[config.mk]
export PLATFORM = asap7
export DESIGN_NAME = qam_tx_sequencer
export DESIGN_NICKNAME = d
export VERILOG_FILES = /design/src/rtl/qam_tx_pkg.sv /design/src/rtl/qam_phase_counter.sv /design/src/rtl/qam_tx_sequencer.sv
export SDC_FILE = /design/constraint.sdc
export NUM_CORES = 1
export LEC_CHECK = 0
export ABC_AREA = 1
export ABC_CLOCK_PERIOD_IN_PS = 310
export CELL_PAD_IN_SITES_DETAIL_PLACEMENT = 1
export CELL_PAD_IN_SITES_GLOBAL_PLACEMENT = 2
export CORE_UTILIZATION = 25
export CORNER = BC
export DETAILED_ROUTE_END_ITERATION = 8
export DONT_BUFFER_PORTS = 1
export PLACE_DENSITY = 0.59
export REMOVE_ABC_BUFFERS = 1
export SYNTH_ARGS = -nofsm -noshare
export SYNTH_HDL_FRONTEND = slang
export SYNTH_SLANG_ARGS = --single-unit
export TNS_END_PERCENT = 30
[constraint.sdc]
# times in ps, capacitances in fF
create_clock -name clk -period 310 [get_ports clk]
set_input_delay 31 -clock clk [delete_from_list [all_inputs] [get_ports clk]]
set_output_delay 31 -clock clk [all_outputs]
set_load 2 [all_outputs]
[src/rtl/qam_tx_pkg.sv]
// qam_tx_pkg: state encoding and shared constants for the QAM transmit sequencer.
package qam_tx_pkg;
    localparam logic [1:0] S_IDLE  = 2'd0;
    localparam logic [1:0] S_FILL  = 2'd1;
    localparam logic [1:0] S_RUN   = 2'd2;
    localparam logic [1:0] S_DRAIN = 2'd3;
    localparam int UPS_MIN = 2;
endpackage

[src/rtl/qam_phase_counter.sv]
// qam_phase_counter: registered modulo-N upsampler phase with a wrap strobe.
module qam_phase_counter #(
    parameter int W = 4
) (
    input  logic         clk,
    input  logic         reset,
    input  logic         run,
    input  logic         strb,
    input  logic [W-1:0] n,
    output logic [W-1:0] phase,
    output logic         wrap,
    output logic         zero
);
    logic [W-1:0] phase_q, phase_d;
    logic         wrap_q, zero_q;

    // Phase restarts at 0 whenever the sequencer is entering or sitting in IDLE.
    always_comb phase_d = !run ? '0 : (phase_q >= n - W'(1)) ? '0 : phase_q + W'(1);

    always_ff @(posedge clk or negedge reset) begin
        if (!reset) begin
            phase_q <= '0;
            wrap_q  <= 1'b0;
            zero_q  <= 1'b0;
        end else begin
            phase_q <= phase_d;
            wrap_q  <= strb && (phase_d == '0);
            zero_q  <= phase_d != '0;
        end
    end

    assign phase = phase_q;
    assign wrap  = wrap_q;
    assign zero  = zero_q;
endmodule

[src/rtl/qam_tx_sequencer.sv]
// qam_tx_sequencer: IDLE/FILL/RUN/DRAIN control of the upsampler, FIR pair and CORDIC.
module qam_tx_sequencer import qam_tx_pkg::*; #(
    parameter int UPS_W   = 4,
    parameter int FILL_W  = 8,
    parameter int TIMEOUT = 64
) (
    input  logic             clk,
    input  logic             reset,
    input  logic             start,
    input  logic             stop,
    input  logic [UPS_W-1:0] cfg_ups_factor,
    input  logic [FILL_W-1:0] cfg_fill_len,
    input  logic             fir_valid_i,
    input  logic             fir_valid_q,
    input  logic             cordic_valid,
    output logic             sym_req,
    output logic [UPS_W-1:0] up_phase,
    output logic             up_zero,
    output logic             fir_en,
    output logic             cordic_en,
    output logic             tx_valid,
    output logic             busy,
    output logic [1:0]       state_o,
    output logic             err_timeout,
    output logic             err_desync
);
    localparam logic [31:0] FILL_MAX = (32'd1 << FILL_W) - 32'd1;

    logic [1:0]        rst_sync_q;
    logic [1:0]        state_q, state_d;
    logic [UPS_W-1:0]  ups_q, ups_d;
    logic [FILL_W-1:0] len_q, len_d, fill_q, fill_d, drain_q, drain_d, fill_inc;
    logic [31:0]       lim;
    logic              tmo_d, desync_d, desync_q, tmo_q, en_q, tx_valid_q;

    // Start is only accepted once the released reset has passed two flops.
    always_ff @(posedge clk or negedge reset) begin
        if (!reset) rst_sync_q <= '0;
        else        rst_sync_q <= {rst_sync_q[0], 1'b1};
    end

    always_comb begin
        state_d  = state_q;
        ups_d    = ups_q;
        len_d    = len_q;
        fill_d   = fill_q;
        drain_d  = drain_q;
        tmo_d    = 1'b0;
        desync_d = desync_q;
        fill_inc = (&fill_q) ? fill_q : fill_q + FILL_W'(1);
        lim      = (32'(len_q) + 32'(TIMEOUT) > FILL_MAX) ? FILL_MAX : 32'(len_q) + 32'(TIMEOUT);
        case (state_q)
            S_IDLE: if (start && rst_sync_q[1]) begin
                state_d  = S_FILL;
                ups_d    = (cfg_ups_factor < UPS_W'(UPS_MIN)) ? UPS_W'(UPS_MIN) : cfg_ups_factor;
                len_d    = cfg_fill_len;
                fill_d   = '0;
                drain_d  = '0;
                desync_d = 1'b0;
            end
            S_FILL: begin
                fill_d = fill_inc;
                if (stop) state_d = S_IDLE;
                else if (fir_valid_i && fir_valid_q && cordic_valid && fill_inc >= len_q) state_d = S_RUN;
                else if (32'(fill_inc) >= lim) begin
                    state_d = S_IDLE;
                    tmo_d   = 1'b1;
                end
            end
            S_RUN: if (stop) begin
                state_d = S_DRAIN;
                drain_d = len_q;
            end
            default: begin
                drain_d = (drain_q == '0) ? '0 : drain_q - FILL_W'(1);
                if (drain_q <= FILL_W'(1)) state_d = S_IDLE;
            end
        endcase
        if ((state_q == S_RUN || state_q == S_DRAIN) && fir_valid_i != fir_valid_q) desync_d = 1'b1;
    end

    always_ff @(posedge clk or negedge reset) begin
        if (!reset) begin
            state_q    <= S_IDLE;
            ups_q      <= UPS_W'(UPS_MIN);
            len_q      <= '0;
            fill_q     <= '0;
            drain_q    <= '0;
            tmo_q      <= 1'b0;
            desync_q   <= 1'b0;
            en_q       <= 1'b0;
            tx_valid_q <= 1'b0;
        end else begin
            state_q    <= state_d;
            ups_q      <= ups_d;
            len_q      <= len_d;
            fill_q     <= fill_d;
            drain_q    <= drain_d;
            tmo_q      <= tmo_d;
            desync_q   <= desync_d;
            en_q       <= state_d != S_IDLE;
            tx_valid_q <= state_d == S_RUN || state_d == S_DRAIN;
        end
    end

    qam_phase_counter #(.W(UPS_W)) u_phase (
        .clk   (clk),
        .reset (reset),
        .run   (state_q != S_IDLE && state_d != S_IDLE),
        .strb  (state_d == S_FILL || state_d == S_RUN),
        .n     (ups_q),
        .phase (up_phase),
        .wrap  (sym_req),
        .zero  (up_zero)
    );

    assign fir_en      = en_q;
    assign cordic_en   = en_q;
    assign busy        = en_q;
    assign tx_valid    = tx_valid_q;
    assign state_o     = state_q;
    assign err_timeout = tmo_q;
    assign err_desync  = desync_q;
endmodule
Yosys cells after proc, flatten, opt, wreduce, memory -nomap -nowiden --
Index checks and enable logic that the tools add are counted.
Storage, ports and cells: flip-flop bits (word level) 42, bits in latches 0, bits in writable memories 0, memory bits (read-only) 0, bits of input ports 19, memories kept 0
Cells by class: add/subtract/negate cells 5, multipliers 0, divide/modulo/power cells 0, magnitude comparators 6, eq/ne operators 9, shift operators 0, multiplexer cells 24, bitwise operators 1, reductions and logical operators 24
Operators by type and width (number):
- $gt 32x8->1 const B | 1
- $mux 8 | 4
- $pmux 8 s3 | 1
- $pmux 8 s2 | 1
- $mux 2 | 6
- $mux 4 | 3
- $reduce_bool 2->1 | 5
- $add 8x7->9 const B | 1
- $ge 8x9->1 | 1
- $mux 9 | 1
- $add 8x1->8 const B | 1
- $eq 2x2->1 const B | 4
- $ge 8x8->1 | 1
- $le 8x1->1 const B | 1
- $logic_not 8->1 | 1
- $reduce_and 8->1 | 1
- $sub 8x1->8 const B | 1
- $logic_and 1x1->1 | 7
- $mux 1 | 7
- $pmux 2 s3 | 1
- $reduce_and 2->1 | 3
- $add 4x1->4 const B | 1
- $eq 2x1->1 const B | 2
- $ge 4x4->1 | 1
- 10 further kinds | 13

Longest topological paths before layout --
Gate-level depths: netlist of the first run.
depth in word-level cells 13, depth in mapped cells 15, depth with buffers taken out 14

Modules after synthesis --
Synthesis of the first run repeated with hierarchy kept, for this count alone.
Second synthesis, totals: cells, all modules 340, area total of the unflattened synthesis 43.215 sq um
Modules (own cells, without submodules):
- qam_tx_sequencer | times used 1, cells an instance 287, area an instance 36.800 sq um, sequential area each 13.268 sq um
- qam_phase_counter | times used 1, cells an instance 53, area an instance 6.415 sq um, sequential area each 2.274 sq um

Worst setup path before layout of the first run --
OpenSTA, ideal clock, no wires.
kind register to register, from register fill_q[0], to register u_phase.phase_q[0] (netlist: u_phase.phase[0]), setup time 14.7 ps, arrival time 275.7 ps, required time 295.3 ps, path slack 19.6 ps, cell stages (with the launch flop) 14, buffers on the path 0, clock period less this slack 290.4 ps, path through DFFASRHQNx1 > NOR2x2 > NAND2x2 > NOR2x2 > AOI21x1 > NAND2x1 > NAND2x1 > NOR2x1 > NAND2x1 > NAND2x1 > AOI21x1 > AOI21x1 > AOI21x1 > AND2x2
Between the ends: cells in the longest elaborated chain, start to end 10
RTL lines:
- start, declared | line qam_tx_sequencer.sv:32 | logic [FILL_W-1:0] len_q, len_d, fill_q, fill_d, drain_q, drain_d, fill_inc;
- start signal, assigned | line qam_tx_sequencer.sv:97 | fill_q <= fill_d;
- $add 8x1->8 or $reduce_and 8->1 (tied branches) | line qam_tx_sequencer.sv:50 | fill_inc = (&fill_q) ? fill_q : fill_q + FILL_W'(1);
- $mux 8 * | line qam_tx_sequencer.sv:50
- $ge 8x9->1 or $ge 8x8->1 (tied branches) | line qam_tx_sequencer.sv:65, qam_tx_sequencer.sv:64
- $mux 2 or $logic_and 1x1->1 (tied branches) | line qam_tx_sequencer.sv:65, qam_tx_sequencer.sv:64
- $mux 2 * | line qam_tx_sequencer.sv:64 | else if (fir_valid_i && fir_valid_q && cordic_valid && fill_inc >= len_q) state_d = S_RUN;
- $mux 2 * | line qam_tx_sequencer.sv:63 | if (stop) state_d = S_IDLE;
- $pmux 2 s3 * | line qam_tx_sequencer.sv:52 | case (state_q)
- $reduce_bool 2->1 * | line qam_tx_sequencer.sv:109 | .run (state_q != S_IDLE && state_d != S_IDLE),
- $logic_and 1x1->1 * | line qam_tx_sequencer.sv:109
- $mux 4 * | line qam_phase_counter.sv:18 | always_comb phase_d = !run ? '0 : (phase_q >= n - W'(1)) ? '0 : phase_q + W'(1);
- named net u_phase.phase_d[0] | line qam_phase_counter.sv:14 | logic [W-1:0] phase_q, phase_d;
- end signal, assigned | line qam_phase_counter.sv:26 | phase_q <= phase_d;
- end, declared | line qam_phase_counter.sv:14
Mark *: on every way through the listed nets, which the timed path passes. The rest lies on a longest branch. A chain may end at the register's enable or synchronous reset.

Worst setup path after layout of the first run --
from register fill_q[2], to register u_phase.phase_q[1] (netlist: u_phase.phase[1])
Same word-level chain as after synthesis.

==> results of run 1 <==
power groups by stage:
stage               Combinational [mW]  Sequential, mW  Clock, mW
global route                    0.0178           0.126      0.144
floorplan                      0.00765           0.130          0
finish                          0.0164           0.126      0.133
global placement               0.00851           0.130          0
CTS                             0.0165           0.126      0.137
detailed placement             0.00859           0.130          0
layer usage:
| layer | track usage | vias to the layer above | wire length [µm] | share of wire |
|---|---|---|---|---|
| M1 | - | 1161 | - | - |
| M2 | 0.113 | 1676 | 387 | 0.41 |
| M3 | 0.112 | 107 | 477 | 0.50 |
| M4 | 0.0186 | 29 | 57 | 0.060 |
| M5 | 0.0130 | 0 | 24 | 0.025 |
| M6 | 0 | 0 | 0 | 0 |
| M7 | 0 | - | 0 | 0 |
sequential cells by signal (all words and copies together), names as in the netlist:
register       count
u_phase.phase      4
fill_q             8
err_timeout        1
busy               1
err_desync         1
state_o            2
len_q              8
ups_q              4
drain_q            8
rst_sync_q         2
u_phase.zero       1
u_phase.wrap       1
worst reg2reg max path, delay by kind of cell, from the launching register on:
kind | cells | stage delay (ps)
flip-flops | 1 | 48
AND/OR/NAND/NOR | 10 | 177
AO/OA/AOI/OAI | 3 | 58
final timing paths:
kind                               endpoint  slack (ps)
min                              err_desync           4
max                        u_phase.phase[1]          15
min in group asynchronous         fill_q[3]          11
max in group asynchronous          ups_q[1]         237
min reg2reg                   rst_sync_q[1]          32
max reg2reg                u_phase.phase[1]          15
metrics by stage:
| stage | cell area, µm² | instances |
|---|---|---|
| 6_report | 48.8 | 488 |
| 3_3_place_gp | 46.9 | 466 |
| 4_1_cts | 48.8 | 487 |
| 5_1_grt | 48.8 | 488 |
| 2_1_floorplan | 43.4 | 363 |
| 3_5_place_dp | 46.9 | 466 |
logic make-up after synthesis:
group	after synthesis
compound gates	98
xor+xnor	13
fa+ha+maj	2
buf+inv	70
flops	41
other cells	1
simple gates	107
layout make-up:
type	instances	area (µm²)	area share
Clock buffer	6	0.744	0.0152
Clock inverter	1	0.0729	0.00149
Inverter	60	2.65	0.0543
Multi-Input combinational cell	220	23.4	0.478
Sequential cell	41	15.5	0.318
Tap cell	94	2.74	0.0561
Tie cell	42	1.84	0.0376
Timing Repair Buffer	24	1.90	0.0388
layout by cell type (no fill, tap or decap), types with 4 or more instances in the layout:
cell	netlist	final
INVx1	59	59
TIEHIx1	1	42
DFFASRHQNx1	41	41
NOR2x1	34	34
AO21x1	29	29
NAND2x1	26	26
AOI21x1	22	22
OAI21x1	20	20
AND2x2	16	16
AND3x1	15	15
BUFx2	9	14
AO32x1	11	11
BUFx3	1	10
XOR2x2	9	9
OA21x2	7	7
NAND3x1	5	5
BUFx4	0	5
NOR3x1	4	4
what timing repair did:
action,CTS,global route
setup buffers,0,1
endpoints found under the hold margin,53,0
hold buffers,14,0
endpoints found under the setup margin,0,1
==> metrics.log, run 1 <==
[metrics] run status: finished, final reports clean
[metrics] gr usage total: 0.0529
[metrics] sort of element at the end of the critical path: register
[metrics] first-pass GRT wire length: about 1500 µm
[metrics] cells traversed along the worst timing path: NOR2x1 -> AND2x2 -> NOR2x1 -> NOR2x1 -> NAND2x1 -> NAND2x1 -> NOR2x1 -> NAND2x1 -> NAND2x1 -> AOI21x1 -> AOI21x1 -> AOI21x1 -> AND2x2
[metrics] crit path setup slack, layout: approximately 15 ps
[metrics] Internal: around 0.19 mW
[metrics] CP bufs+invs: 0
[metrics] highest achievable clock rate: between 3 and 4 GHz
[metrics] synthesized area divided by synthesized cell count: around 0.13 µm²
[metrics] pin count of the biggest net entering global routing: 42
[metrics] Final period util: 0.951
[metrics] total overflow reported by the global router: 0
[metrics] signal arrival time at the worst endpoint: 326 ps
[metrics] number of rows in the core area: 47
[metrics] clock-pin transition on the worst setup and hold timing paths: 19 ps
[metrics] beginning of the worst hold path: fir_valid_i
[metrics] detailed-route DRC error count: 0
[metrics] power per unit of standard cell area: roughly 5600 nW/µm²
[metrics] post-placement worst setup slack: roughly 16 ps
[metrics] core region area: roughly 160 µm²
[metrics] number of DRC markers after the initial detailed-route iteration: 50
[metrics] Num CTS Buffers: 5
[metrics] combinational share of power: 0.059
[metrics] effective utilization at floorplan: 0.257
[metrics] share of synthesized registers carrying an async set or reset: 1.00
[metrics] max-cap violations: 0
[metrics] number of global-route vias before repair: 2911
[metrics] vias per inst: a little over 6
[metrics] remaining max-slew budget at the tightest pin: 0.545
[metrics] Die W: roughly 15 µm
[metrics] power share of the clock group: 0.483
[metrics] Design Power: around 0.28 mW
[metrics] total I/O pin count: 33
[metrics] Clock Latency Late Sink: ~44 ps
[metrics] XOR/XNOR Fraction of Synth Area: 0.0496
[metrics] fraction of final layout cells with drive strength greater than 1: 0.193
[metrics] R2R Path Start: fill_q[2]
[metrics] Switch Pwr: roughly 0.083 mW
[metrics] Largest stage delay, worst path: roughly 48 ps
[metrics] estimated wirelength of the detail-placed design: roughly 730 µm
[metrics] worst hold path class: in2reg
[metrics] Crit-path slowest cell: DFFASRHQNx1
[metrics] number of input and output port buffers inserted: 0
[metrics] post-synthesis cell area: between 40 and 50 µm²
[metrics] actual slew at the worst max-slew pin: 146 ps
[metrics] number of failing setup endpoints in the final timing report: 0
[metrics] Hold Worst Slack: 4.19 ps
[metrics] critical setup path kind: reg2reg
[metrics] area leader, netlist: DFFASRHQNx1
[metrics] Top FF cell, synth: DFFASRHQNx1
[metrics] number of buffers between clock root and the deepest sink: 2
[metrics] crit path launch: fill_q[2]
[metrics] Post-Synthesis Cells: about 330
[metrics] area share of the largest cell type after synthesis: 0.367
[metrics] peak ir drop on the vdd network: 1.67 mV
[metrics] leading post-synthesis cells by cell area: DFFASRHQNx1 37%, NOR2x1 7.0%, INVx1 6.1%
[metrics] number of antenna diodes: 0
[metrics] compound-gate portion of the synthesized area: 0.253
[metrics] sort of element at the start of the critical path: register
[metrics] Die Area: ~230 µm²
[metrics] register area share after synthesis: 0.367
[metrics] Netlist cell types: 31
[metrics] cts repair resizes: 0
[metrics] wire length after detailed routing: about 950 µm
[metrics] count of state elements after synthesis: 41
[metrics] Register-to-Register Path Depth: 13
[metrics] most used standard cell by instance count after synthesis: INVx1
[metrics] clock tree from TritonCTS: done
[metrics] Ys Warns: 1
[metrics] Layout area overhead: 15.4%
[metrics] Initial DRT Pass Iterations: 3
[metrics] Hold Vio Cnt, Final: 0
[metrics] Clock Skews: between 2 and 3 ps
[metrics] routed vias: between 2000 and 3000
[metrics] main combinational cell family by area after synthesis: compound AO/OA/AOI/OAI gates
[metrics] Layout fillers: between 900 and 1000
[metrics] Required @ worst endpoint: 342 ps
[metrics] worst-path fanout max: 6
[metrics] Final Net Count: 413
[metrics] final critical path time including I/O delays and setup: roughly 290 ps
[metrics] average wire per cell in the routed design: 1.94 µm
[metrics] vertical extent of the die: roughly 15 µm
[metrics] leakage power: roughly 28 nW
[metrics] switching portion of total power: 0.301
[metrics] number of cells on the worst hold path: 2
[metrics] sum of negative setup slack: 0 ps
[metrics] count of nets left with antenna violations after detail routing: 0
[metrics] core utilization of the finished layout: 0.297
[metrics] number of levels in the clock H-tree: 2
[metrics] GPL Wtd Cong: 0.520
[metrics] simple-gate area share of the yosys netlist: 0.243
[metrics] logic depth of the worst setup path including buffers: 13
[metrics] clk root buf: BUFx4
[metrics] final slew viol count: 0
[metrics] synthesized-area fraction occupied by adder cells: 0.00620
[metrics] portion of total power attributed to sequential cells: 0.458
[metrics] kind of cell with the highest combined delay on the critical path: simple AND/OR/NAND/NOR gates
[metrics] setup repair after global routing missed its margin: false
[metrics] commonest cells in the netlist: 59 x INVx1, 41 x DFFASRHQNx1, 34 x NOR2x1
[metrics] total number of clock tree sinks: 41
(Power assumes the default switching activity.)
==> run 2: changes to the inputs <==
--- a/config.mk
+++ b/config.mk
@@ -9,11 +9,12 @@
 export ABC_CLOCK_PERIOD_IN_PS = 310
 export CELL_PAD_IN_SITES_DETAIL_PLACEMENT = 1
 export CELL_PAD_IN_SITES_GLOBAL_PLACEMENT = 2
-export CORE_UTILIZATION = 25
+export CORE_MARGIN = 2
+export CORE_UTILIZATION = 40
 export CORNER = BC
 export DETAILED_ROUTE_END_ITERATION = 8
 export DONT_BUFFER_PORTS = 1
-export PLACE_DENSITY = 0.59
+export PLACE_DENSITY = 0.83
 export REMOVE_ABC_BUFFERS = 1
 export SYNTH_ARGS = -nofsm -noshare
 export SYNTH_HDL_FRONTEND = slang
==> run 2 against run 1 <==
Effect of this change: sequential share of layout area is 0.60 points higher; non-clock buffer count fell by 1; global-route usage rose by 0.28 points; sequential power about the same; register-to-register slack barely moved; final area fell by 1.9%; first-iteration DRC count decreased by 40%.
==> metrics.log, run 2 (same netlist as run 1, synthesis figures left out) <==
[metrics] Num CTS Buffers: 5 (unchanged)
[metrics] core region area: 102 µm² (was 164 µm²)
[metrics] average wire per cell in the routed design: 1.97 µm (was 1.94 µm)
[metrics] worst-path fanout max: 7 (was 6)
[metrics] commonest non-fill, non-tap cell in the layout: INVx1 (unchanged)
[metrics] Required @ worst endpoint: 337 ps (was 342 ps)
[metrics] Largest stage delay, worst path: 53 ps (was 48 ps)
[metrics] number of buffers between clock root and the deepest sink: 2 (unchanged)
[metrics] Layout fillers: 732 (was 925)
[metrics] top library cells by usage in the layout, fill and taps aside: 59 x INVx1, 42 x TIEHIx1, 41 x DFFASRHQNx1, 34 x NOR2x1, 29 x AO21x1 (unchanged)
[metrics] clock tree from TritonCTS: done (unchanged)
[metrics] CP bufs+invs: 1 (was 0)
[metrics] leakage power: 27.6 nW (was 28.0 nW)
[metrics] vias per inst: 6.44 (was 6.09)
[metrics] number of antenna diodes: 0 (unchanged)
[metrics] sort of element at the start of the critical path: register (unchanged)
[metrics] clock-pin transition on the worst setup and hold timing paths: 29 ps (was 19 ps)
[metrics] Hold Vio Cnt, Final: 0 (unchanged)
[metrics] fraction of final layout cells with drive strength greater than 1: 0.193 (unchanged)
[metrics] estimated wirelength of the detail-placed design: 721 µm (was 730 µm)
[metrics] gr usage total: 0.0557 (was 0.0529)
[metrics] number of levels in the clock H-tree: 2 (unchanged)
[metrics] Final period util: 0.953 (was 0.951)
[metrics] number of input and output port buffers inserted: 0 (unchanged)
[metrics] sort of element at the end of the critical path: register (unchanged)
[metrics] highest achievable clock rate: 3.38 GHz (was 3.39 GHz)
[metrics] beginning of the worst hold path: fir_valid_i (unchanged)
[metrics] crit path launch: fill_q[0] (was fill_q[2])
[metrics] count of nets left with antenna violations after detail routing: 0 (unchanged)
[metrics] final critical path time including I/O delays and setup: 296 ps (was 295 ps)
[metrics] number of DRC markers after the initial detailed-route iteration: 30 (was 50)
[metrics] cells traversed along the worst timing path: NOR2x2 -> NAND2x2 -> NOR2x2 -> NOR2x1 -> XOR2x2 -> NOR2x1 -> AOI21x1 -> OAI21x1 -> NAND2x1 -> OAI21x1 -> INVx3 -> AOI21x1 -> AND2x2 (was NOR2x1 -> AND2x2 -> NOR2x1 -> NOR2x1 -> NAND2x1 -> NAND2x1 -> NOR2x1 -> NAND2x1 -> NAND2x1 -> AOI21x1 -> AOI21x1 -> AOI21x1 -> AND2x2)
[metrics] sum of negative setup slack: 0 ps (unchanged)
[metrics] remaining max-slew budget at the tightest pin: 0.568 (was 0.545)
[metrics] Routed M2 length: 358 µm (was 387 µm)
[metrics] Layout area overhead: 13.2% (was 15.4%)
[metrics] peak ir drop on the vdd network: 1.94 mV (was 1.67 mV)
[metrics] detailed-route DRC error count: 0 (unchanged)
[metrics] actual slew at the worst max-slew pin: 138 ps (was 146 ps)
[metrics] pin count of the biggest net entering global routing: 42 (unchanged)
[metrics] R2R Path Start: fill_q[0] (was fill_q[2])
[metrics] max-cap violations: 0 (unchanged)
[metrics] core utilization of the finished layout: 0.470 (was 0.297)
[metrics] Clock Skews: 4.80 ps (was 2.73 ps)
[metrics] clk root buf: BUFx2 (was BUFx4)
[metrics] Initial DRT Pass Iterations: 2 (was 3)
[metrics] Crit-path slowest cell: DFFASRHQNx1 (unchanged)
[metrics] worst hold path class: in2reg (unchanged)
[metrics] Die Area: 204 µm² (was 225 µm²)
[metrics] critical setup path kind: reg2reg (unchanged)
[metrics] Hold Worst Slack: 5.75 ps (was 4.19 ps)
[metrics] vertical extent of the die: 14.3 µm (was 15.0 µm)
[metrics] M3 layer wire length in the routed design: 469 µm (was 477 µm)
[metrics] first-pass GRT wire length: 1500 µm (about the same)
[metrics] reg-to-reg slack, setup: 14 ps (was 15 ps)
[metrics] signal arrival time at the worst endpoint: 323 ps (was 326 ps)
[metrics] number of global-route vias before repair: 2992 (was 2911)
[metrics] number of rows in the core area: 37 (was 47)
[metrics] GPL Wtd Cong: 0.545 (was 0.520)
[metrics] wire length after detailed routing: 920 µm (was 947 µm)
[metrics] routed vias: 3013 (was 2973)
[metrics] Final Net Count: 412 (was 413)
[metrics] Clock Latency Late Sink: 40 ps (was 44 ps)
[metrics] run status: finished, final reports clean (unchanged)
[metrics] kind of cell with the highest combined delay on the critical path: simple AND/OR/NAND/NOR gates (unchanged)
[metrics] number of failing setup endpoints in the final timing report: 0 (unchanged)
[metrics] power per unit of standard cell area: 5050 nW/µm² (was 5650 nW/µm²)
[metrics] final slew viol count: 0 (unchanged)
[metrics] registers with the most flip-flops: drain_q: 8 flops, fill_q: 8 flops, len_q: 8 flops (unchanged)
[metrics] total I/O pin count: 33 (unchanged)
[metrics] total overflow reported by the global router: 0 (unchanged)
[metrics] M4 Wirelength: 52 µm (was 57 µm)
[metrics] setup repair after global routing missed its margin: false (unchanged)
[metrics] Die W: 14.3 µm (was 15.0 µm)
[metrics] effective utilization at floorplan: 0.415 (was 0.257)
[metrics] total number of clock tree sinks: 41 (unchanged)
run 2: stage by stage:
stage	instance area (µm²)	setup slack, ps	total power [mW]	instances
floorplan	43.4	19.6	0.138	363
global placement	46.2	21.3	0.138	445
detailed placement	46.2	14.4	0.138	445
CTS	47.8	9.49	0.245	466
global route	47.9	1.80	0.252	468
finish	47.9	14.5	0.242	468
run 2: final timing paths:
check                      cells after the start                to
max reg2reg                                   13  u_phase.phase[1]
max in group asynchronous                      1          ups_q[1]
min                                            2        err_desync
min reg2reg                                    1     rst_sync_q[1]
min in group asynchronous                      1         fill_q[7]
max                                           13  u_phase.phase[1]
run 2: report_power, final:
part	switching (mW)	total, mW	internal, mW
sequential	0.000198	0.126	0.126
combinational	0.0118	0.0160	0.00413
clock	0.0661	0.100	0.0341
run 2: timing repair:
| action | in CTS | in global routing |
|---|---|---|
| setup endpoints to repair | 0 | 4 |
| resized for setup | 0 | 0 |
| hold buffers | 13 | 1 |
| setup buffers | 0 | 1 |
| hold endpoints to repair | 52 | 1 |
run 2: layout make-up:
class	count	area, µm²	area share
Tap cell	74	2.16	0.0450
Sequential cell	41	15.5	0.324
Clock buffer	8	0.583	0.0122
Multi-Input combinational cell	220	23.4	0.487
Timing Repair Buffer	23	1.81	0.0377
Inverter	60	2.65	0.0554
Tie cell	42	1.84	0.0383
run 2: routing by layer:
| layer | vias up | part of all wire | GRT usage |
|---|---|---|---|
| M3 | 95 | 0.51 | 0.118 |
| M6 | 0 | 0 | 0 |
| M7 | - | 0 | 0 |
| M2 | 1718 | 0.39 | 0.115 |
| M5 | 2 | 0.042 | 0.0184 |
| M1 | 1161 | - | - |
| M4 | 37 | 0.057 | 0.0178 |
